File: src/rtl/csr_fifo_endpoint.sv
// csr_fifo_endpoint: register-map FIFO endpoint; writes push words, read requests pop one word each.
// Latency: rvalid one cycle after a read-request edge on a non-empty FIFO; or one cycle after the write that fills a pending read.
// Backpressure: wready = (count < DEPTH), no bypass when full; pending reads time out after RD_TIMEOUT cycles with rdata = 0.
//
// Ports:
//   clk, rst            single clock, asynchronous active-high reset
//   wen/wdata/wready    write request (held until accepted) and acceptance
//   ren                 read request, rising edge detected (pulse or level)
//   rvalid/rdata        one-cycle read response strobe and data (held between strobes)
//   flush               synchronous clear of contents and read FSM
//   count               number of stored words
//   underflow           sticky: a read timed out (cleared only by rst)
module csr_fifo_endpoint #(
    parameter int DATA_W     = 24,
    parameter int DEPTH      = 8,
    parameter int RD_TIMEOUT = 16
) (
    input  logic                       clk,
    input  logic                       rst,
    input  logic                       wen,
    input  logic [DATA_W-1:0]          wdata,
    output logic                       wready,
    input  logic                       ren,
    output logic                       rvalid,
    output logic [DATA_W-1:0]          rdata,
    input  logic                       flush,
    output logic [$clog2(DEPTH):0]     count,
    output logic                       underflow
);

    localparam int AW = $clog2(DEPTH);
    localparam int CW = AW + 1;
    localparam int TW = $clog2(RD_TIMEOUT) + 1;

    typedef enum logic [1:0] {
        S_IDLE,
        S_PEND,
        S_RESP
    } state_t;

    state_t             state_q, state_d;
    logic [TW-1:0]      wait_q, wait_d;
    logic               tmo_q, tmo_d;
    logic [AW-1:0]      wr_ptr_q, wr_ptr_d;
    logic [AW-1:0]      rd_ptr_q, rd_ptr_d;
    logic [CW-1:0]      count_q, count_d;
    logic [DATA_W-1:0]  rdata_q, rdata_d;
    logic               underflow_q, underflow_d;
    logic               ren_q, ren_d;

    logic [DATA_W-1:0]  mem [DEPTH];

    logic               push;
    logic               pop;
    logic               req;
    logic [DATA_W-1:0]  resp_word;

    // wready depends only on registered count, never on the read side.
    assign wready    = (count_q < CW'(DEPTH));
    assign push      = wen && wready;
    assign req       = ren && !ren_q;
    // flush kills a response in flight; the head word then stays stored only
    // until the flush clears it on the same edge.
    assign rvalid    = (state_q == S_RESP) && !flush;
    assign pop       = rvalid && !tmo_q;
    assign resp_word = tmo_q ? '0 : mem[rd_ptr_q];
    assign rdata     = rvalid ? resp_word : rdata_q;
    assign count     = count_q;
    assign underflow = underflow_q;

    // Read FSM next-state
    always_comb begin
        state_d = state_q;
        wait_d  = wait_q;
        tmo_d   = tmo_q;
        unique case (state_q)
            S_IDLE: begin
                if (req) begin
                    if (count_q != '0) begin
                        state_d = S_RESP;
                        tmo_d   = 1'b0;
                    end else begin
                        state_d = S_PEND;
                        wait_d  = '0;
                    end
                end
            end
            S_PEND: begin
                // A word written this cycle is stored at the closing edge and
                // becomes the head, so it can be answered in the next cycle.
                if (count_q != '0 || push) begin
                    state_d = S_RESP;
                    tmo_d   = 1'b0;
                end else if (wait_q == TW'(RD_TIMEOUT - 1)) begin
                    state_d = S_RESP;
                    tmo_d   = 1'b1;
                end else begin
                    wait_d = wait_q + TW'(1);
                end
            end
            S_RESP: begin
                state_d = S_IDLE;
            end
            default: begin
                state_d = S_IDLE;
            end
        endcase
        if (flush) begin
            state_d = S_IDLE;
        end
    end

    // FIFO pointers, occupancy and response registers
    always_comb begin
        wr_ptr_d    = wr_ptr_q;
        rd_ptr_d    = rd_ptr_q;
        count_d     = count_q;
        rdata_d     = rdata;
        underflow_d = underflow_q | (rvalid && tmo_q);
        ren_d       = ren;
        if (flush) begin
            wr_ptr_d = '0;
            rd_ptr_d = '0;
            count_d  = '0;
        end else begin
            if (push) begin
                wr_ptr_d = wr_ptr_q + AW'(1);
            end
            if (pop) begin
                rd_ptr_d = rd_ptr_q + AW'(1);
            end
            unique case ({push, pop})
                2'b10:   count_d = count_q + CW'(1);
                2'b01:   count_d = count_q - CW'(1);
                default: count_d = count_q;
            endcase
        end
    end

    always_ff @(posedge clk or posedge rst) begin
        if (rst) begin
            state_q     <= S_IDLE;
            wait_q      <= '0;
            tmo_q       <= 1'b0;
            wr_ptr_q    <= '0;
            rd_ptr_q    <= '0;
            count_q     <= '0;
            rdata_q     <= '0;
            underflow_q <= 1'b0;
            ren_q       <= 1'b0;
        end else begin
            state_q     <= state_d;
            wait_q      <= wait_d;
            tmo_q       <= tmo_d;
            wr_ptr_q    <= wr_ptr_d;
            rd_ptr_q    <= rd_ptr_d;
            count_q     <= count_d;
            rdata_q     <= rdata_d;
            underflow_q <= underflow_d;
            ren_q       <= ren_d;
        end
    end

    // Storage array is not reset; only pointers and count define validity.
    always_ff @(posedge clk) begin
        if (push && !flush) begin
            mem[wr_ptr_q] <= wdata;
        end
    end

endmodule

File: config.mk
export PLATFORM = ihp-sg13g2
export DESIGN_NAME = csr_fifo_endpoint
export DESIGN_NICKNAME = d
export VERILOG_FILES = /design/src/rtl/csr_fifo_endpoint.sv
export SDC_FILE = /design/constraint.sdc
export NUM_CORES = 1
export LEC_CHECK = 0
export ABC_CLOCK_PERIOD_IN_PS = 1500
export BUFFER_PORTS_ARGS = -buffer_cell sg13g2_buf_2
export CAP_MARGIN = 15
export CORE_UTILIZATION = 60
export DETAILED_ROUTE_END_ITERATION = 12
export GPL_TIMING_DRIVEN = 1
export PLACE_DENSITY = 0.82
export SLEW_MARGIN = 10
export SYNTH_ARGS = -nofsm -noshare
export SYNTH_HDL_FRONTEND = slang
export SYNTH_SLANG_ARGS = --single-unit
File: constraint.sdc
create_clock -name clk -period 1.5 [get_ports clk]
set_input_delay 0.075 -clock clk [delete_from_list [all_inputs] [get_ports clk]]
set_output_delay 0.075 -clock clk [all_outputs]
set_load 0.05 [all_outputs]
==> results of run 1 <==
## synthesized netlist by cell type, types with 3 or more instances
cell               n  share of area
sg13g2_a21oi_1    24          0.011
sg13g2_a22oi_1     3         0.0016
sg13g2_and2_1      3         0.0014
sg13g2_buf_1      35          0.013
sg13g2_buf_2      23          0.011
sg13g2_buf_4       9         0.0066
sg13g2_buf_8      17          0.020
sg13g2_dfrbpq_1  236           0.58
sg13g2_inv_1       6         0.0016
sg13g2_mux2_1    170           0.16
sg13g2_mux2_2     23          0.023
sg13g2_mux4_1     47          0.090
sg13g2_nand2_1    30          0.011
sg13g2_nand2b_1   15         0.0069
sg13g2_nand3_1     5         0.0023
sg13g2_nor2_1     21         0.0077
sg13g2_nor2b_1    19         0.0087
sg13g2_nor4_1      4         0.0022
sg13g2_o21ai_1    42          0.019
sg13g2_or2_1       3         0.0014
sg13g2_or3_1       3         0.0019
sg13g2_xnor2_1     5         0.0037
sg13g2_xor2_1      4         0.0029
## power groups by stage
stage          clock [W]  sequential [W]  combinational, W
3_5_place_dp           0          0.0108           0.00265
5_1_grt          0.00559          0.0109           0.00316
3_3_place_gp           0          0.0108           0.00259
2_1_floorplan          0          0.0107           0.00212
6_report         0.00535          0.0108           0.00293
4_1_cts          0.00538          0.0108           0.00275
## metrics by stage
step | worst slack (ns) | instances | utilization
after global placement | 0.1480 | 1013 | 0.6697
final | 0.02708 | 1083 | 0.7431
after detailed placement | 0.1034 | 1013 | 0.6697
after CTS | 0.003078 | 1057 | 0.7270
after global routing | -0.05188 | 1083 | 0.7431
after floorplan | 0.05064 | 955 | -
## cells in the final DEF, fill, tap and decap left out, types with 6 or more instances in the layout
master             n
sg13g2_buf_16     36
sg13g2_mux2_1    170
sg13g2_nand2b_1   14
sg13g2_a21oi_1    22
sg13g2_mux4_1     47
sg13g2_o21ai_1    42
sg13g2_nor2b_1    15
sg13g2_mux2_2     23
sg13g2_buf_1      46
sg13g2_nor2_1     21
sg13g2_buf_4      40
sg13g2_tiehi     192
sg13g2_dfrbpq_1  231
sg13g2_buf_2      64
sg13g2_inv_1       6
sg13g2_buf_8      25
sg13g2_nand2_1    30
## logic make-up after synthesis
family          after synthesis
compound gates               72
xor+xnor                      9
other cells                   1
flops                       236
simple gates                114
buf+inv                      92
mux                         240
## state kept, by name, indices dropped and copies added (netlist names), 2 cells and up
register  cells
mem         192
rdata_q      24
wait_q        5
count         4
rd_ptr_q      3
wr_ptr_q      3
state_q       2
## timing repair
item / 4_1_cts / 5_1_grt
hold endpoints to repair: 3 / 0
setup buffers: 0 / 26
gates resized for setup: 31 / 49
endpoints found under the setup margin: 25 / 24
pin swaps: 2 / 17
hold buffers: 2 / 0
## per-layer routing
metal / vias up / track usage / share of wire
Metal2: 2993 / 0.2270 / 0.55
Metal4: 0 / 0.002420 / 0.015
Metal3: 82 / 0.1427 / 0.43
Metal5: - / 0 / 0
Metal1: 3397 / - / -
## area by class of cell
type,count,area share
Sequential cell,236,0.4830
Multi-Input combinational cell,435,0.3004
Inverter,6,0.001363
Timing Repair Buffer,172,0.08711
Clock inverter,1,0.0004545
Clock buffer,41,0.06946
Tie cell,192,0.05817
## worst paths after layout
path                                to  cells after the start        start
setup / recovery           rdata_q[16]                     12  rd_ptr_q[2]
hold / removal              mem[1][23]                      2    wdata[23]
setup reg to reg           rdata_q[16]                     12  rd_ptr_q[2]
hold reg to reg              wait_q[4]                      1    wait_q[4]
max in group asynchronous    wait_q[4]                      4          rst
min in group asynchronous    wait_q[3]                      2          rst
==> metrics.txt, run 1 <==
# TYPE chip_impl_metric gauge
chip_impl_metric{name="cts_inserted_buffers",unit=""} 39
chip_impl_metric{name="layout.area.seq",unit="mm²"} 0.01157
chip_impl_metric{name="routed-wl-metal3",unit="µm"} 14170
chip_impl_info{name="synth-main-ff-cell",value="sg13g2_dfrbpq_1"} 1
chip_impl_metric{name="critPathRequiredTime",unit="ns"} 1.67
chip_impl_metric{name="slew_headroom",unit=""} 0.8709
chip_impl_metric{name="power_per_cell_area",unit="mW/mm²"} 796.4
chip_impl_info{name="type_of_the_most_critical_hold_path",value="primary input to register"} 1
chip_impl_info{name="timing.critical_path.mode_cell",value="sg13g2_buf_1"} 1
chip_impl_metric{name="fanout_violations",unit=""} 0
chip_impl_metric{name="worst_ep_arrival_time",unit="ns"} 1.64
chip_impl_metric{name="die_width",unit="µm"} 216.8
chip_impl_metric{name="initial_core_util",unit=""} 0.6155
chip_impl_metric{name="max_slew.worst_pin.slew",unit="ns"} 0.3236
chip_impl_metric{name="core",unit="mm²"} 0.03223
chip_impl_metric{name="postSynthCellCount",unit=""} 764
chip_impl_metric{name="post_synth_instance_area",unit="mm²"} 0.01984
chip_impl_metric{name="synth_simple_gate_area_frac",unit=""} 0.05130
chip_impl_metric{name="yosysUniqueCellTypes",unit=""} 36
chip_impl_info{name="crit_type",value="register to register"} 1
chip_impl_metric{name="final_max_slew_viol_count",unit=""} 0
chip_impl_metric{name="antenna-diode-count",unit=""} 0
chip_impl_metric{name="nNetsFinal",unit=""} 1111
chip_impl_metric{name="final.period_utilization",unit=""} 0.9819
chip_impl_metric{name="metal2Wirelength",unit="µm"} 18140
chip_impl_info{name="element_type_at_the_critical_path_start",value="register"} 1
chip_impl_metric{name="number_of_synthesized_register_bits",unit=""} 236
chip_impl_metric{name="worst_clk_skew",unit="ns"} 0.005945
chip_impl_metric{name="portBuffers",unit=""} 59
chip_impl_metric{name="grt_first_pass_wirelength",unit="µm"} 50100
chip_impl_metric{name="yosysSeqAreaShare",unit=""} 0.5827
chip_impl_metric{name="p_seq_frac",unit=""} 0.565
chip_impl_metric{name="drtPass1Iterations",unit=""} 4
chip_impl_metric{name="proportion_of_total_power_due_to_net_switching",unit=""} 0.1941
chip_impl_metric{name="path_buf_inv",unit=""} 8
chip_impl_metric{name="synth.yosys.warnings",unit=""} 1
chip_impl_metric{name="muxShareOfSynthArea",unit=""} 0.2689
chip_impl_metric{name="syn_area_per_cell",unit="µm²"} 25.97
chip_impl_metric{name="viasPerCell",unit=""} 5.976
chip_impl_info{name="clock_tree_from_tritoncts",value="built"} 1
chip_impl_metric{name="grt_antenna_before_repair",unit=""} 0
chip_impl_metric{name="finalHoldWorstSlack",unit="ns"} 0.03791
chip_impl_metric{name="cp_slowest_stage_delay",unit="ns"} 0.22
chip_impl_metric{name="vias_in_the_first_global_route",unit=""} 7002
chip_impl_metric{name="cts.sinks",unit=""} 236
chip_impl_info{name="synth_comb_area_leader",value="multiplexers"} 1
chip_impl_metric{name="metal4RoutedLength",unit="µm"} 503
chip_impl_metric{name="clk_transition_reported_paths",unit="ns"} 0.02
chip_impl_info{name="grt_setup_unrepaired",value="true"} 1
chip_impl_metric{name="rrSetupSlack",unit="ns"} 0.03
chip_impl_metric{name="drt_first_iter_violations",unit=""} 220
chip_impl_metric{name="clkPwrFrac",unit=""} 0.281
chip_impl_metric{name="layout.filler_cells",unit=""} 1217
chip_impl_metric{name="vdd_drop_max",unit="µV"} 6963
chip_impl_metric{name="post_route_cells_drive_above_1_share",unit=""} 0.1921
chip_impl_metric{name="die-area",unit="mm²"} 0.04702
chip_impl_metric{name="hold_viol",unit=""} 0
chip_impl_metric{name="synth_compound_area_frac",unit=""} 0.03383
chip_impl_metric{name="avgRoutedWirePerCell",unit="µm"} 30.30
chip_impl_metric{name="io-pin-count",unit=""} 60
chip_impl_info{name="top_delay_family_on_crit_path",value="buffers and inverters"} 1
chip_impl_metric{name="gp_congestion",unit=""} 0.4999
chip_impl_metric{name="net-switching-power",unit="W"} 0.003703
chip_impl_metric{name="groute.usage.overall",unit=""} 0.09071
chip_impl_metric{name="power.total",unit="W"} 0.01908
chip_impl_metric{name="dieHeight",unit="µm"} 216.8
chip_impl_metric{name="leakage",unit="nW"} 720.1
chip_impl_metric{name="multi_input_area",unit="mm²"} 0.007196
chip_impl_metric{name="critPathMaxFanout",unit=""} 8
chip_impl_metric{name="dpl.hpwl",unit="µm"} 23250
chip_impl_metric{name="syn_to_final_growth",unit="%"} 20.73
chip_impl_metric{name="timing.max_cap.violations",unit=""} 0
chip_impl_metric{name="insertion_delay",unit="ns"} 0.29
chip_impl_metric{name="finalWorstPathRequiredPeriod",unit="ns"} 1.473
chip_impl_metric{name="combinationalPowerShare",unit=""} 0.154
chip_impl_metric{name="dpl_cell_area",unit="mm²"} 0.02159
chip_impl_metric{name="setup_tns",unit="ns"} 0
chip_impl_metric{name="totalWireLength",unit="µm"} 32820
chip_impl_metric{name="taps",unit=""} 0
chip_impl_info{name="clock_tree.root_cell",value="sg13g2_buf_8"} 1
chip_impl_metric{name="max_freq",unit="GHz"} 0.6789
chip_impl_metric{name="cts_max_path_buffers",unit=""} 3
chip_impl_info{name="slowest_stage_cell_crit_path",value="sg13g2_mux4_1"} 1
chip_impl_metric{name="route.detailed.drc",unit=""} 0
chip_impl_metric{name="std_cell_rows",unit=""} 47
chip_impl_metric{name="finish.instance_area",unit="mm²"} 0.02395
chip_impl_metric{name="final-setup-viol-count",unit=""} 0
chip_impl_metric{name="drtAntennaViolNets",unit=""} 0
chip_impl_metric{name="synth_xor_xnor_area_share",unit=""} 0.006584
chip_impl_info{name="run_status",value="finished, final reports clean"} 1
chip_impl_metric{name="dr_total_vias",unit=""} 6472
chip_impl_metric{name="globalRouteOverflowTotal",unit=""} 0
chip_impl_metric{name="grt_max_degree",unit=""} 9
chip_impl_metric{name="power.internal",unit="W"} 0.01537
chip_impl_metric{name="cts_max_level",unit=""} 3
chip_impl_info{name="critical_path_cell_sequence",value="buf_16 -> buf_8 -> mux4_1 -> nor2b_2 -> a21oi_1 -> o21ai_1 -> buf_1 -> buf_1 -> buf_1 -> buf_1 -> buf_1 -> buf_1"} 1
chip_impl_info{name="critical_path_sink_type",value="register"} 1
Note: power is estimated with default switching activity, not from simulation.
==> run 2: changes to the inputs <==
Settings changed: RECOVER_POWER set to 25.
==> run 2 against run 1 <==
Die area unchanged. Register-to-register slack about the same. Via count fell by 0.51%. Total power about the same. Largest power group unchanged. Maximum frequency is essentially flat. Sequential share of layout area up 0.077 points. Non-clock buffer count stayed put. First-iteration DRC count shrank 6.4%.
==> metrics.txt, run 2 (same netlist as run 1, synthesis figures left out) <==
# TYPE chip_impl_metric gauge
chip_impl_metric{name="gp_congestion",unit=""} 0.4999
chip_impl_info{name="grt_setup_unrepaired",value="true"} 1
chip_impl_metric{name="max_slew.worst_pin.slew",unit="ns"} 0.3308
chip_impl_metric{name="dr_total_vias",unit=""} 6439
chip_impl_metric{name="cts.sinks",unit=""} 236
chip_impl_metric{name="dieHeight",unit="µm"} 216.8
chip_impl_metric{name="groute.usage.overall",unit=""} 0.09071
chip_impl_metric{name="setup_tns",unit="ns"} 0
chip_impl_metric{name="syn_to_final_growth",unit="%"} 20.54
chip_impl_info{name="cp_capture_point",value="rdata_q[16]"} 1
chip_impl_info{name="r2r_start",value="rd_ptr_q[2]"} 1
chip_impl_metric{name="portBuffers",unit=""} 59
chip_impl_metric{name="grt_max_degree",unit=""} 9
chip_impl_metric{name="path_buf_inv",unit=""} 8
chip_impl_metric{name="core",unit="mm²"} 0.03223
chip_impl_metric{name="viasPerCell",unit=""} 5.946
chip_impl_metric{name="drtPass1Iterations",unit=""} 4
chip_impl_metric{name="critPathRequiredTime",unit="ns"} 1.67
chip_impl_metric{name="grt_first_pass_wirelength",unit="µm"} 50100
chip_impl_metric{name="route.detailed.drc",unit=""} 0
chip_impl_info{name="timing.critical_path.mode_cell",value="sg13g2_buf_1"} 1
chip_impl_metric{name="final.period_utilization",unit=""} 0.9814
chip_impl_metric{name="critPathMaxFanout",unit=""} 8
chip_impl_info{name="clock_tree_from_tritoncts",value="built"} 1
chip_impl_metric{name="post_route_cells_drive_above_1_share",unit=""} 0.1810
chip_impl_metric{name="avgRoutedWirePerCell",unit="µm"} 30.27
chip_impl_metric{name="taps",unit=""} 0
chip_impl_metric{name="worst_r2r_path_depth",unit=""} 12
chip_impl_metric{name="vdd_drop_max",unit="µV"} 6930
chip_impl_info{name="slowest_stage_cell_crit_path",value="sg13g2_mux4_1"} 1
chip_impl_metric{name="power_per_cell_area",unit="mW/mm²"} 797.0
chip_impl_metric{name="dpl_cell_area",unit="mm²"} 0.02159
chip_impl_metric{name="finalWorstPathRequiredPeriod",unit="ns"} 1.472
chip_impl_metric{name="worst_ep_arrival_time",unit="ns"} 1.64
chip_impl_info{name="critical_path_cell_sequence",value="buf_16 -> buf_8 -> mux4_1 -> nor2b_2 -> a21oi_1 -> o21ai_1 -> buf_1 -> buf_1 -> buf_1 -> buf_1 -> buf_1 -> buf_1"} 1
chip_impl_metric{name="finish.instance_area",unit="mm²"} 0.02392
chip_impl_info{name="biggestRegsByFlops",value="mem: 192 flops, rdata_q: 24 flops, wait_q: 5 flops"} 1
chip_impl_info{name="crit_type",value="register to register"} 1
chip_impl_metric{name="leakage",unit="nW"} 719.8
chip_impl_metric{name="final_core_utilization",unit=""} 0.7419
chip_impl_metric{name="grt_antenna_before_repair",unit=""} 0
chip_impl_metric{name="io-pin-count",unit=""} 60
chip_impl_info{name="type_of_the_most_critical_hold_path",value="primary input to register"} 1
chip_impl_metric{name="die-area",unit="mm²"} 0.04702
chip_impl_metric{name="number_of_flip_flops_in_the_largest_register",unit=""} 192
chip_impl_info{name="element_type_at_the_critical_path_start",value="register"} 1
chip_impl_metric{name="cp_slowest_stage_delay",unit="ns"} 0.22
chip_impl_metric{name="cp_num_cells",unit=""} 12
chip_impl_info{name="r2r-end",value="rdata_q[16]"} 1
chip_impl_metric{name="worst_clk_skew",unit="ns"} 0.007165
chip_impl_metric{name="slew_headroom",unit=""} 0.8681
chip_impl_metric{name="die_width",unit="µm"} 216.8
chip_impl_metric{name="drt_first_iter_violations",unit=""} 206
chip_impl_metric{name="std_cell_rows",unit=""} 47
chip_impl_metric{name="final-setup-viol-count",unit=""} 0
chip_impl_metric{name="rrSetupSlack",unit="ns"} 0.03
chip_impl_metric{name="timing.max_cap.violations",unit=""} 0
chip_impl_metric{name="nNetsFinal",unit=""} 1111
chip_impl_info{name="run_status",value="finished, final reports clean"} 1
chip_impl_metric{name="cts_max_path_buffers",unit=""} 3
chip_impl_metric{name="drtAntennaViolNets",unit=""} 0
chip_impl_metric{name="insertion_delay",unit="ns"} 0.29
chip_impl_info{name="most-common-layout-cells",value="sg13g2_dfrbpq_1, sg13g2_tiehi, sg13g2_mux2_1"} 1
chip_impl_metric{name="antenna-diode-count",unit=""} 0
chip_impl_info{name="register_ranked_first_by_flip_flop_count",value="mem"} 1
chip_impl_info{name="clock_tree.root_cell",value="sg13g2_buf_8"} 1
chip_impl_metric{name="totalWireLength",unit="µm"} 32790
chip_impl_metric{name="cts_inserted_buffers",unit=""} 39
chip_impl_metric{name="initial_core_util",unit=""} 0.6155
chip_impl_metric{name="dpl.hpwl",unit="µm"} 23250
chip_impl_metric{name="globalRouteOverflowTotal",unit=""} 0
chip_impl_info{name="top_delay_family_on_crit_path",value="buffers and inverters"} 1
chip_impl_metric{name="hold_viol",unit=""} 0
chip_impl_metric{name="final_max_slew_viol_count",unit=""} 0
chip_impl_info{name="startpoint",value="rd_ptr_q[2]"} 1
chip_impl_info{name="critical_path_sink_type",value="register"} 1
chip_impl_info{name="layout_commonest_cell",value="sg13g2_dfrbpq_1"} 1
chip_impl_metric{name="fanout_violations",unit=""} 0
chip_impl_metric{name="vias_in_the_first_global_route",unit=""} 7002
chip_impl_metric{name="clk_transition_reported_paths",unit="ns"} 0.03
chip_impl_metric{name="cts_max_level",unit=""} 3
chip_impl_metric{name="max_freq",unit="GHz"} 0.6793
-- run 2: how the worst min path moves through the flow --
stage	from	slack (ns)	depth (start not counted)	end
after floorplan	ren	0.11	0	ren_q
after global placement	ren	0.17	1	ren_q
after detailed placement	ren	0.18	1	ren_q
after CTS	wdata[18]	0.02	2	mem[5][18]
after global routing	wdata[16]	0.02	2	mem[5][16]
final	wdata[23]	0.04	2	mem[7][23]
-- run 2: worst reg2reg max path, stage by stage, from the launching register on --
cell and delay [ns]:
sg13g2_dfrbpq_2 0.20, sg13g2_buf_16 0.09, sg13g2_buf_8 0.09, sg13g2_mux4_1 0.22, sg13g2_nor2b_2 0.11, sg13g2_a21oi_1 0.04, sg13g2_o21ai_1 0.15, sg13g2_buf_1 0.10
sg13g2_buf_1 0.08, sg13g2_buf_1 0.07, sg13g2_buf_1 0.06, sg13g2_buf_1 0.06, sg13g2_buf_1 0.06
-- run 2: per-layer routing --
metal	routed length, µm	track usage	share of wire
Metal3	14090	0.1427	0.43
Metal4	517	0.002420	0.016
Metal5	0	0	0
Metal2	18180	0.2270	0.55
-- run 2: final cells by class --
cell class | count | area, µm²
Tie cell | 192 | 1393
Clock inverter | 1 | 10.89
Multi-Input combinational cell | 435 | 7192
Clock buffer | 41 | 1664
Sequential cell | 236 | 11570
Inverter | 6 | 32.66
Timing Repair Buffer | 172 | 2052
Fill cell | 1225 | 8319
-- run 2: stage by stage --
stage	hold WS, ns	instances	setup slack (ns)	total power (W)
floorplan	0.1072	955	0.05064	0.01279
global placement	0.1743	1013	0.1480	0.01340
detailed placement	0.1751	1013	0.1034	0.01350
CTS	0.02357	1057	0.003078	0.01892
global route	0.01824	1083	-0.05188	0.01963
finish	0.04015	1083	0.02789	0.01906
-- run 2: timing repair --
action | 4_1_cts | 5_1_grt
setup buffers | 0 | 26
hold endpoints to repair | 3 | 0
setup endpoints to repair | 25 | 24
hold buffers | 2 | 0
gates resized for setup | 31 | 49
pin swaps | 2 | 17
-- run 2: report_power, final --
part	switching, W	total, W	internal (W)
Clock	0.00181	0.00535	0.00354
Sequential	0.000453	0.0108	0.0103
Combinational	0.00143	0.00293	0.00149
Total	0.00369	0.0191	0.0154
